--- src/rtl/shift_pipe_if.sv ---
// shift_pipe_if: operand-issue and writeback-side handshake bundle for shift_pipe.
// The master side presents operands and consumes results; the slave side is the shifter.
interface shift_pipe_if #(
    parameter int WIDTH = 32,
    parameter int TAG_W = 4
);
    localparam int SW = $clog2(WIDTH);

    logic             in_valid;
    logic             in_ready;
    logic [WIDTH-1:0] in_a;
    logic [SW-1:0]    in_amt;
    logic [2:0]       in_op;
    logic [TAG_W-1:0] in_tag;

    logic             out_valid;
    logic             out_ready;
    logic [WIDTH-1:0] out_result;
    logic [TAG_W-1:0] out_tag;
    logic             out_zero;
    logic             out_illegal;

    modport master (
        output in_valid, in_a, in_amt, in_op, in_tag, out_ready,
        input  in_ready, out_valid, out_result, out_tag, out_zero, out_illegal
    );

    modport slave (
        input  in_valid, in_a, in_amt, in_op, in_tag, out_ready,
        output in_ready, out_valid, out_result, out_tag, out_zero, out_illegal
    );
endinterface

--- src/rtl/shift_pipe.sv ---
// shift_pipe: pipelined barrel shifter with one registered stage per shift-amount bit.
// Stage k shifts by 2^(k-1) when amt[k-1] is set. A valid/ready chain gives full
// backpressure and lets empty stages (bubbles) fill while the output is stalled.
module shift_pipe #(
    parameter int WIDTH = 32,
    parameter int TAG_W = 4
) (
    input  logic        clock,
    input  logic        reset_n,
    input  logic        flush,
    shift_pipe_if.slave bus
);
    localparam int SW = $clog2(WIDTH);

    localparam logic [2:0] OP_SLL = 3'b000;
    localparam logic [2:0] OP_SRL = 3'b001;
    localparam logic [2:0] OP_SRA = 3'b010;
    localparam logic [2:0] OP_ROL = 3'b011;
    localparam logic [2:0] OP_ROR = 3'b100;

    // Stage registers, indexed 1..SW; stage SW drives the output side.
    logic             valid_q [1:SW];
    logic [WIDTH-1:0] data_q  [1:SW];
    logic [SW-1:0]    amt_q   [1:SW];
    logic [2:0]       op_q    [1:SW];
    logic [TAG_W-1:0] tag_q   [1:SW];
    logic             sign_q  [1:SW];
    logic             zero_q;
    logic             illegal_q;

    // adv[k] = stage k may load this cycle; adv[SW+1] is the consumer's ready.
    logic [SW+1:1]    adv;

    // What each stage would load: the previous stage's fields (or the inputs for stage 1).
    logic             src_valid [1:SW];
    logic [WIDTH-1:0] src_data  [1:SW];
    logic [SW-1:0]    src_amt   [1:SW];
    logic [2:0]       src_op    [1:SW];
    logic [TAG_W-1:0] src_tag   [1:SW];
    logic             src_sign  [1:SW];
    logic [WIDTH-1:0] nxt_data  [1:SW];

    // The last stage's amt/op/sign are held for completeness but nothing downstream reads them.
    logic             unused_last_stage;

    // One fixed-distance step of the selected operation; illegal ops pass data through.
    function automatic logic [WIDTH-1:0] shift_step(
        input logic [WIDTH-1:0] d,
        input logic [2:0]       op,
        input logic             sign,
        input int               s
    );
        logic [2*WIDTH-1:0] ext;
        logic [WIDTH-1:0]   r;
        ext = {{WIDTH{sign}}, d} >> s;
        case (op)
            OP_SLL:  r = d << s;
            OP_SRL:  r = d >> s;
            OP_SRA:  r = ext[WIDTH-1:0];
            OP_ROL:  r = (d << s) | (d >> (WIDTH - s));
            OP_ROR:  r = (d >> s) | (d << (WIDTH - s));
            default: r = d;
        endcase
        return r;
    endfunction

    // Advance chain: a stage moves when it is empty or the stage after it moves.
    always_comb begin
        adv[SW+1] = bus.out_ready;
        for (int k = SW; k >= 1; k--) begin
            adv[k] = !valid_q[k] || adv[k+1];
        end
    end

    // Gather each stage's source fields and apply that stage's shift step.
    always_comb begin
        src_valid[1] = bus.in_valid && adv[1];
        src_data[1]  = bus.in_a;
        src_amt[1]   = bus.in_amt;
        src_op[1]    = bus.in_op;
        src_tag[1]   = bus.in_tag;
        src_sign[1]  = bus.in_a[WIDTH-1];
        for (int k = 2; k <= SW; k++) begin
            src_valid[k] = valid_q[k-1];
            src_data[k]  = data_q[k-1];
            src_amt[k]   = amt_q[k-1];
            src_op[k]    = op_q[k-1];
            src_tag[k]   = tag_q[k-1];
            src_sign[k]  = sign_q[k-1];
        end
        for (int k = 1; k <= SW; k++) begin
            nxt_data[k] = src_amt[k][k-1]
                        ? shift_step(src_data[k], src_op[k], src_sign[k], 1 << (k - 1))
                        : src_data[k];
        end
    end

    // Stage registers: load on advance, hold on stall, flush drops every valid bit.
    always_ff @(posedge clock or negedge reset_n) begin
        if (!reset_n) begin
            for (int k = 1; k <= SW; k++) begin
                valid_q[k] <= 1'b0;
                data_q[k]  <= '0;
                amt_q[k]   <= '0;
                op_q[k]    <= '0;
                tag_q[k]   <= '0;
                sign_q[k]  <= 1'b0;
            end
            zero_q    <= 1'b0;
            illegal_q <= 1'b0;
        end else begin
            for (int k = 1; k <= SW; k++) begin
                if (flush) begin
                    valid_q[k] <= 1'b0;
                end else if (adv[k]) begin
                    valid_q[k] <= src_valid[k];
                    data_q[k]  <= nxt_data[k];
                    amt_q[k]   <= src_amt[k];
                    op_q[k]    <= src_op[k];
                    tag_q[k]   <= src_tag[k];
                    sign_q[k]  <= src_sign[k];
                end
            end
            if (!flush && adv[SW]) begin
                zero_q    <= (nxt_data[SW] == '0);
                illegal_q <= (src_op[SW] > OP_ROR);
            end
        end
    end

    assign bus.in_ready    = adv[1];
    assign bus.out_valid   = valid_q[SW];
    assign bus.out_result  = data_q[SW];
    assign bus.out_tag     = tag_q[SW];
    assign bus.out_zero    = zero_q;
    assign bus.out_illegal = illegal_q;

    assign unused_last_stage = ^{amt_q[SW], op_q[SW], sign_q[SW]};
endmodule

--- src/flat_wrapper.sv ---
// flat-port wrapper written by rule: the top's interface ports become plain ports
module shift_pipe_flat 
#(
    parameter int WIDTH = 32,
    parameter int TAG_W = 4
)
  (clock, reset_n, flush, bus_in_valid, bus_in_a, bus_in_amt, bus_in_op, bus_in_tag, bus_out_ready, bus_in_ready, bus_out_valid, bus_out_result, bus_out_tag, bus_out_zero, bus_out_illegal);
  shift_pipe_if #(.WIDTH(WIDTH), .TAG_W(TAG_W)) bus_i ();
  input  logic clock;
  input  logic reset_n;
  input  logic flush;
  input wire logic [$bits(bus_i.in_valid)-1:0] bus_in_valid;
  input wire logic [$bits(bus_i.in_a)-1:0] bus_in_a;
  input wire logic [$bits(bus_i.in_amt)-1:0] bus_in_amt;
  input wire logic [$bits(bus_i.in_op)-1:0] bus_in_op;
  input wire logic [$bits(bus_i.in_tag)-1:0] bus_in_tag;
  input wire logic [$bits(bus_i.out_ready)-1:0] bus_out_ready;
  output wire logic [$bits(bus_i.in_ready)-1:0] bus_in_ready;
  output wire logic [$bits(bus_i.out_valid)-1:0] bus_out_valid;
  output wire logic [$bits(bus_i.out_result)-1:0] bus_out_result;
  output wire logic [$bits(bus_i.out_tag)-1:0] bus_out_tag;
  output wire logic [$bits(bus_i.out_zero)-1:0] bus_out_zero;
  output wire logic [$bits(bus_i.out_illegal)-1:0] bus_out_illegal;
  assign bus_i.in_valid = bus_in_valid;
  assign bus_i.in_a = bus_in_a;
  assign bus_i.in_amt = bus_in_amt;
  assign bus_i.in_op = bus_in_op;
  assign bus_i.in_tag = bus_in_tag;
  assign bus_i.out_ready = bus_out_ready;
  assign bus_in_ready = bus_i.in_ready;
  assign bus_out_valid = bus_i.out_valid;
  assign bus_out_result = bus_i.out_result;
  assign bus_out_tag = bus_i.out_tag;
  assign bus_out_zero = bus_i.out_zero;
  assign bus_out_illegal = bus_i.out_illegal;
  shift_pipe #(.WIDTH(WIDTH), .TAG_W(TAG_W)) u_core (.clock(clock), .reset_n(reset_n), .flush(flush), .bus(bus_i));
endmodule
--- config.mk ---
export PLATFORM = ihp-sg13g2
export DESIGN_NAME = shift_pipe_flat
export DESIGN_NICKNAME = d
export VERILOG_FILES = /design/src/rtl/shift_pipe_if.sv /design/src/rtl/shift_pipe.sv /design/src/flat_wrapper.sv
export SDC_FILE = /design/constraint.sdc
export NUM_CORES = 1
export LEC_CHECK = 0
export ABC_AREA = 0
export BUFFER_PORTS_ARGS = -buffer_cell sg13g2_buf_1
export CORE_MARGIN = 20
export CORE_UTILIZATION = 45
export CTS_BUF_LIST = sg13g2_buf_16
export CTS_CLUSTER_DIAMETER = 100
export DETAILED_ROUTE_END_ITERATION = 8
export MAX_ROUTING_LAYER = Metal4
export PLACE_DENSITY_LB_ADDON = 0.08
export SLEW_MARGIN = 0
export SYNTH_ARGS = -nofsm -noshare
export SYNTH_HDL_FRONTEND = slang
export SYNTH_SLANG_ARGS = --single-unit
--- constraint.sdc ---
create_clock -name clock -period 1.4 [get_ports clock]
set_input_delay 0.28 -clock clock [delete_from_list [all_inputs] [get_ports clock]]
set_output_delay 0.28 -clock clock [all_outputs]
set_load 0.1 [all_outputs]
--- ihp-sg13g2_excerpts/config.mk ---
# From ihp-sg13g2/config.mk (excerpt)
# The design's config.mk overrides what is set with ?=.
export DONT_USE_CELLS += \
sg13g2_lgcp_1 \
sg13g2_sighold \
sg13g2_slgcp_1 \
sg13g2_dfrbp_2
export IO_PLACER_V ?= Metal2
export IO_PLACER_H ?= Metal3
export MIN_ROUTING_LAYER    ?= Metal2
export MAX_ROUTING_LAYER    ?= Metal5
--- ihp-sg13g2_excerpts/tech.lef ---
# From ihp-sg13g2/lef/sg13g2_tech.lef (excerpt)
LAYER Metal1
  TYPE ROUTING ;
  DIRECTION HORIZONTAL ;
  PITCH 0.42 ;
  WIDTH 0.16 ;
END Metal1
LAYER Metal2
  TYPE ROUTING ;
  DIRECTION VERTICAL ;
  PITCH 0.48 ;
  WIDTH 0.20 ;
END Metal2
LAYER Metal3
  TYPE ROUTING ;
  DIRECTION HORIZONTAL ;
  PITCH 0.42 ;
  WIDTH 0.20 ;
END Metal3
LAYER Metal4
  TYPE ROUTING ;
  DIRECTION VERTICAL ;
  PITCH 0.48 ;
  WIDTH 0.20 ;
END Metal4
LAYER Metal5
  TYPE ROUTING ;
  DIRECTION HORIZONTAL ;
  PITCH 0.42 ;
  WIDTH 0.20 ;
END Metal5
# From ihp-sg13g2/lef/sg13g2_stdcell.lef (excerpt)
SITE CoreSite
  CLASS CORE ;
  SIZE 0.48 BY 3.78 ;
END CoreSite
--- ihp-sg13g2_excerpts/setRC.tcl ---
# From ihp-sg13g2/setRC.tcl (excerpt)
# Resistance in kohm and capacitance in pF, per um of wire. Final timing uses extracted values instead.
set_layer_rc -layer Metal2 -resistance 2.53519E-03 -capacitance 1.69121E-04
set_layer_rc -layer Metal3 -resistance 1.54329E-03 -capacitance 1.82832E-04
set_layer_rc -layer Metal4 -resistance 6.31424E-04 -capacitance 1.66454E-04
set_layer_rc -layer Metal5 -resistance 6.84051E-04 -capacitance 8.57431E-05
set_wire_rc -signal -resistance 2.07259E-03 -capacitance 1.73072E-04
set_wire_rc -clock -resistance 2.48603E-03 -capacitance 1.44812E-04
--- ihp-sg13g2_excerpts/cells.lib ---
/* Excerpt of the cell library that the flow read, with its values unchanged. Cells: for some kinds
   of gate, the type with the most instances after synthesis. It also covers part of the worst setup
   path after layout. Delay tables are given for some arcs of that path, cut to the rows and columns
   near its slews and loads. Further tables are examples, with their first few index points only.
   Everything else is left out. */
/* ihp-sg13g2/lib/sg13g2_stdcell_typ_1p20V_25C.lib */
library (sg13g2_stdcell_typ_1p20V_25C) {
  delay_model : table_lookup;
  capacitive_load_unit (1,pf);
  leakage_power_unit : "1pW";
  time_unit : "1ns";
  voltage_unit : "1V";
  nom_temperature : 25;
  nom_voltage : 1.2;
  operating_conditions (sg13g2_stdcell_typ_1p20V_25C) {
    process : 1;
    temperature : 25;
    voltage : 1.2;
  }
  power_lut_template (POWER_7x7ds1) {
    variable_1 : input_transition_time;
    variable_2 : total_output_net_capacitance;
  }
  lu_table_template (TIMING_DELAY_7x7ds1) {
    variable_1 : input_net_transition;
    variable_2 : total_output_net_capacitance;
  }
  power_lut_template (passive_POWER_7x1ds1) {
    variable_1 : input_transition_time;
  }
  cell (sg13g2_a22oi_1) {
    area : 10.8486;
    cell_leakage_power : 138.865;
    pin (Y) {
      direction : "output";
      function : "!((A1*A2)+(B1*B2))";
      internal_power () {
        related_pin : "B2";
        rise_power (POWER_7x7ds1) {
          index_1 ("0.0186, 0.0966");
          index_2 ("0.001, 0.0234, 0.039");
          values ( \
            "0.00281697, 0.00308297, 0.00307013", \
            "0.0025287, 0.00283682, 0.00290259" \
          );
        }
      }
    }
    pin (A1) {
      direction : "input";
      capacitance : 0.00310361;
    }
    pin (A2) {
      direction : "input";
      capacitance : 0.00309569;
    }
    pin (B1) {
      direction : "input";
      capacitance : 0.00303787;
    }
    pin (B2) {
      direction : "input";
      capacitance : 0.00301539;
    }
  }
  cell (sg13g2_buf_2) {
    area : 9.072;
    pin (X) {
      direction : "output";
      function : "A";
      timing () {
        related_pin : "A";
        timing_sense : positive_unate;
        timing_type : combinational;
        cell_rise (TIMING_DELAY_7x7ds1) {
          index_1 ("0.0186, 0.0966, 0.174");
          index_2 ("0.001, 0.0468, 0.078");
          values ( \
            "0.0560683, 0.126202, 0.169967", \
            "0.0935084, 0.164723, 0.20844", \
            "0.117733, 0.190429, 0.234213" \
          );
        }
      }
    }
    pin (A) {
      direction : "input";
      capacitance : 0.00261926;
    }
  }
  cell (sg13g2_buf_8) {
    area : 23.5872;
    pin (X) {
      direction : "output";
      function : "A";
      timing () {
        related_pin : "A";
        timing_sense : positive_unate;
        timing_type : combinational;
        cell_fall (TIMING_DELAY_7x7ds1) {
          index_1 ("0.0186, 0.0966");
          index_2 ("0.001, 0.1872, 0.312");
          values ( \
            "0.0630408, 0.128584, 0.164302", \
            "0.100198, 0.166951, 0.202729" \
          );
        }
      }
    }
    pin (A) {
      direction : "input";
      capacitance : 0.00856578;
    }
  }
  cell (sg13g2_dfrbpq_1) {
    area : 48.9888;
    cell_leakage_power : 510.516;
    pin (Q) {
      direction : "output";
      function : "IQ";
    }
    pin (CLK) {
      direction : "input";
      capacitance : 0.00276968;
      internal_power () {
        rise_power (passive_POWER_7x1ds1) {
          index_1 ("0.0186, 0.0966, 0.174");
          values ( \
            "0.0110468, 0.0106605, 0.0106869" \
          );
        }
      }
    }
    pin (D) {
      direction : "input";
      capacitance : 0.00141962;
    }
    pin (RESET_B) {
      direction : "input";
      capacitance : 0.00508666;
    }
    ff (IQ,IQN) {
      clear : "RESET_B'";
      clocked_on : "CLK";
      next_state : "D";
    }
  }
  cell (sg13g2_dfrbpq_2) {
    area : 50.8032;
    pin (Q) {
      direction : "output";
      function : "IQ";
      timing () {
        related_pin : "CLK";
        timing_sense : non_unate;
        timing_type : rising_edge;
        cell_rise (TIMING_DELAY_7x7ds1) {
          index_1 ("0.0186, 0.0966");
          index_2 ("0.001, 0.0468");
          values ( \
            "0.167479, 0.239245", \
            "0.205028, 0.276785" \
          );
        }
      }
    }
    pin (CLK) {
      direction : "input";
      capacitance : 0.00277906;
    }
    pin (D) {
      direction : "input";
      capacitance : 0.00142328;
    }
    pin (RESET_B) {
      direction : "input";
      capacitance : 0.00513072;
    }
    ff (IQ,IQN) {
      clear : "RESET_B'";
      clocked_on : "CLK";
      next_state : "D";
    }
  }
  cell (sg13g2_nand2_2) {
    area : 10.8864;
    pin (Y) {
      direction : "output";
      function : "!(A*B)";
      timing () {
        related_pin : "B";
        timing_sense : negative_unate;
        timing_type : combinational;
        cell_fall (TIMING_DELAY_7x7ds1) {
          index_1 ("0.0186, 0.0966");
          index_2 ("0.001, 0.0468, 0.078");
          values ( \
            "0.0335398, 0.133185, 0.199677", \
            "0.0573555, 0.170153, 0.237361" \
          );
        }
      }
    }
    pin (A) {
      direction : "input";
      capacitance : 0.00559162;
    }
    pin (B) {
      direction : "input";
      capacitance : 0.00571313;
    }
  }
  cell (sg13g2_nand3_1) {
    area : 9.072;
    pin (Y) {
      direction : "output";
      function : "!(A*B*C)";
      timing () {
        related_pin : "A";
        timing_sense : negative_unate;
        timing_type : combinational;
        cell_fall (TIMING_DELAY_7x7ds1) {
          index_1 ("0.0186, 0.0966");
          index_2 ("0.001, 0.0234");
          values ( \
            "0.0439296, 0.180243", \
            "0.0694206, 0.217081" \
          );
        }
      }
    }
    pin (A) {
      direction : "input";
      capacitance : 0.00287977;
    }
    pin (B) {
      direction : "input";
      capacitance : 0.00300949;
    }
    pin (C) {
      direction : "input";
      capacitance : 0.00297917;
    }
  }
  cell (sg13g2_nor2_1) {
    area : 7.2576;
    cell_leakage_power : 82.9235;
    pin (Y) {
      direction : "output";
      function : "!(A+B)";
    }
    pin (A) {
      direction : "input";
      capacitance : 0.00304068;
    }
    pin (B) {
      direction : "input";
      capacitance : 0.00291906;
    }
  }
  cell (sg13g2_nor2_2) {
    area : 10.8864;
    pin (Y) {
      direction : "output";
      function : "!(A+B)";
      timing () {
        related_pin : "B";
        timing_sense : negative_unate;
        timing_type : combinational;
        cell_rise (TIMING_DELAY_7x7ds1) {
          index_1 ("0.0186, 0.0966, 0.174, 0.3294");
          index_2 ("0.001, 0.0234");
          values ( \
            "0.0310609, 0.0993172", \
            "0.0515849, 0.133242", \
            "0.062146, 0.161613", \
            "0.0767924, 0.204997" \
          );
        }
      }
    }
    pin (A) {
      direction : "input";
      capacitance : 0.00580332;
    }
    pin (B) {
      direction : "input";
      capacitance : 0.00560432;
    }
  }
}
## Use of the excerpt's cells after synthesis

Instances and area:

| cell type | count | area (µm²) |
|---|---|---|
| a22oi_1 | 244 | 2647.1 |
| dfrbpq_1 | 213 | 10434.6 |
| nor2_1 | 130 | 943.5 |
| buf_2 | 50 | 453.6 |
| buf_8 | 13 | 306.6 |
| nand3_1 | 11 | 99.8 |
| nor2_2 | 4 | 43.5 |
| nand2_2 | 2 | 21.8 |
| types not in the excerpt (30) | 852 | 8012.4 |
| total | 1519 | 22962.9 |

## Cell delays on the worst setup path of the routed design

Extracted parasitics: loads include the wires, and delays are computed at the effective capacitance, not at the whole load.

| start of the path | value |
|---|---|
| kind | flip-flop to output port |
| launch clock arrival | 0.2485 ns |

Arcs:

| cell type | pins | transitions | input wire delay (ns) | input transition (ns) | output load (pF) | cell delay (ns) | arrival at the output (ns) |
|---|---|---|---|---|---|---|---|
| dfrbpq_2 | CLK->Q | rise->rise | 0.0000 | 0.0247 | 0.0090 | 0.1830 | 0.4314 |
| nor2b_2 | B_N->Y | rise->rise | 0.0001 | 0.0330 | 0.0092 | 0.1097 | 0.5412 |
| nand3_1 | A->Y | rise->fall | 0.0001 | 0.0568 | 0.0152 | 0.1460 | 0.6873 |
| nor2_2 | B->Y | fall->rise | 0.0003 | 0.1466 | 0.0080 | 0.0873 | 0.7749 |
| buf_2 | A->X | rise->rise | 0.0001 | 0.0697 | 0.0102 | 0.0949 | 0.8698 |
| nand2_2 | B->Y | rise->fall | 0.0001 | 0.0337 | 0.0153 | 0.0699 | 0.9398 |
| buf_8 | A->X | fall->fall | 0.0002 | 0.0647 | 0.1028 | 0.1202 | 1.0602 |

| end of the path | value |
|---|---|
| data arrival time | 1.0617 ns |
| data required time | 1.1200 ns |
| setup slack | 0.0583 ns |

==> summary.txt <==
Floorplanning
  • Row Count: between 50 and 60
  • Die Area: 70700 um2
  • N_taps: 0
  • Die Height: 266 um
  • Top-Level Pins: 89
  • Horiz. Die Dim: 266 um
  • Core Region: 50300 um2
  • Starting Density: 0.457

STA
  • Max-fanout violation count: 0
  • Fin. max-slew vios: 0
  • Final setup margin: 58.3 ps
  • Slew @ Worst Pin: 436 ps
  • Skew final: 8.70 ps
  • Fin crit share: 0.958
  • Slew HR: 0.826
  • Final Hold Vio Count: 0
  • Achievable Freq: 0.745 GHz
  • Fin crit period: 1340 ps
  • Final setup violation count: 0
  • RSZ-0062 raised after global routing: true

Yosys
  • #FFs+latches synth: 213
  • Cells after synthesis: 1519
  • Synth Warn #: 1
  • Mapped Area: between 20000 and 25000 um2
  • Mean Syn Cell Area: 15.1 um2
  • Yosys top cell area share: 0.454
  • Largest cells by area after synthesis: dfrbpq_1 (45%), a22oi_1 (12%), a21oi_1 (7.9%)
  • Synth area leader: dfrbpq_1
  • Yosys cell types: 38
  • Syn nets: 1568
  • Register area share after synthesis: 0.454

Global route
  • First-pass GRT wire length: 77.6 mm
  • Total grt overflow: 0
  • Tot GR Track Use: 0.127
  • Initial antenna violation count: 0
  • Vias in the first global route: between 10000 and 15000
  • Largest net degree at the start of global routing: 9

Route
  • Avg WL per Cell: 28.1 um
  • Top Metal Used: Metal4
  • Routed wl Metal3: slightly below 20 mm
  • Starting DRT DRC Count: 707
  • Vias post-DR: 11700
  • Drt first pass iters: 5
  • Vias per Instance: 6.62
  • Drt drc: 0
  • Final ANT Viol Nets: 0
  • Post-Route WL: 49.4 mm
  • Metal4 wire len: 2.15 mm
  • WL Metal2: 27.6 mm

Layout
  • NumNets Final: about 1800
  • Most common cell after layout, fill and taps aside: buf_1
  • Area Growth Syn to Fin: 13.2%
  • Share of cells above drive strength 1: 0.0863
  • Most frequent cells in the layout: buf_1 (310), a22oi_1 (244), dfrbpq_1 (211), a21oi_1 (199), nor2_1 (129)
  • Cell Count, Final, Fillers Out: 1762
  • Fill cells: 2902
  • Diode count: 0
  • Core Util, Final: 0.517

Critical path
  • Slowest CP cell: dfrbpq_2
  • Crit path launch type: flip-flop
  • Critical Path Max Stage Delay: 180 ps
  • Type of the worst setup path: flip-flop to output pin
  • Crit path DAT: 1060 ps
  • Worst-path fanout max: 2
  • Critical Path, Cell by Cell: nor2b_2 -> nand3_1 -> nor2_2 -> buf_2 -> nand2_2 -> buf_8
  • CP Capture Type: output pin
  • CP required: 1120 ps

Power and ir drop
  • VDD IR max: 30900 uV
  • Power Density: 837 nW/um2
  • Leak Pwr: between 1500 and 2000 nW

CTS
  • H-Tree Depth: 2
  • Clk sinks: 213
  • CTS clk-pin slew, worst paths: 20 ps
  • Num CTS Buffers: 32
  • CTS tree: built
  • Hold_buf cts: 0
  • Root buffer cell: buf_16
  • Clock latency on the worst-skew pair: ~250 ps
  • Max Root-Sink Buffers: 3

Place
  • Placed insts: approximately 1700
  • Dpl hpwl: 39.4 mm
  • Input/output buffers: 88
  • Setup slack after placement: -3.67 ps
  • GPL Wtd Cong: 0.624

Worst hold path
  • Hold Crit Class: primary input to flip-flop

Run
  • Max-cap violations: 0

Outcome
  • Status: finished clean
[path summary, 6_finish.rpt]
check | start | end | slack, ps | cells after the start
max | u_core.bus.out_valid | bus_in_ready | 60 | 6
min | bus_in_valid | u_core.src_valid[3] | 200 | 3
max reg2reg | u_core.amt_q[9] | u_core.bus.out_zero | 70 | 8
min reg2reg | u_core.bus.out_result[4] | u_core.bus.out_result[4] | 270 | 2
max in group asynchronous | reset_n | u_core.data_q[42] | 610 | 4
min in group asynchronous | reset_n | u_core.data_q[98] | 340 | 2
[timing repair]
| item | in CTS | in global routing |
|---|---|---|
| gates cloned | 0 | 0 |
| setup buffers | 8 | 5 |
| pin swaps | 2 | 2 |
| gates resized for setup | 1 | 12 |
| endpoints found under the setup margin | 2 | 57 |
[cell usage after synthesis (all sizes together)]
library cell / n
a22oi: 244
dfrbpq: 213
a21oi: 200
buf: 195
nor2: 134
nand2: 127
inv: 110
o21ai: 91
mux2: 60
nor2b: 40
nand2b: 13
a21o: 11
nand3: 11
a221oi: 10
and2: 10
nor4: 10
nand3b: 9
or3: 9
nor3: 5
and4: 4
nand4: 4
xor2: 3
and3: 2
or2: 2
xnor2: 2
[cells by family after synthesis]
group,count (synthesis),share of synthesized area
XOR/XNOR,5,0.00316
AO/OA/AOI/OAI,556,0.243
buffers and inverters,305,0.115
flip-flops,213,0.454
AND/OR/NAND/NOR,380,0.137
multiplexers,60,0.0474
[power breakdown]
group | internal, mW | switching (mW)
Combinational | 2.03 | 3.69
Sequential | 9.85 | 0.948
Clock | 3.43 | 1.81
[flip-flops by register name, indices dropped and copies added, names as in the netlist]
register                count
u_core.bus.out_tag          4
u_core.bus.out_valid        1
u_core.sign_q               4
u_core.bus.out_result      32
u_core.op_q                12
u_core.src_valid            4
u_core.bus.out_zero         1
u_core.data_q             128
u_core.src_tag             16
u_core.bus.out_illegal      1
u_core.amt_q               10
[critical path: cells and delay by family, from the launching register on]
family / cells / cell delay, ps
simple gates: 4 / 420
buf+inv: 2 / 210
flops: 1 / 180
[cell type report]
type | count | area, um2 | share of cell area
multi-input cells | 1001 | 9930 | 0.382
repair buffers | 404 | 3510 | 0.135
flip-flops and latches | 213 | 10400 | 0.402
clock inverters | 1 | 10.9 | 0.000419
clock buffers | 33 | 1500 | 0.0576
inverters | 110 | 604 | 0.0232
[layer usage]
metal	up-vias	GRT usage
Metal1	5981	-
Metal2	5350	0.249
Metal3	333	0.129
Metal4	0	0.00178
Metal5	-	-
[per-stage QoR]
step                TNS (ps)  power, mW  hold slack, ps  instance area, um2
CTS                        0       21.8             154               25900
detailed placement     -3.67       16.5             275               24400
global placement       -1.33       16.5             274               24400
floorplan                  0       15.0             260               23000
finish                     0       21.8             198               26000
global route           -50.1       22.7             181               26000
(Power assumes the default switching activity.)
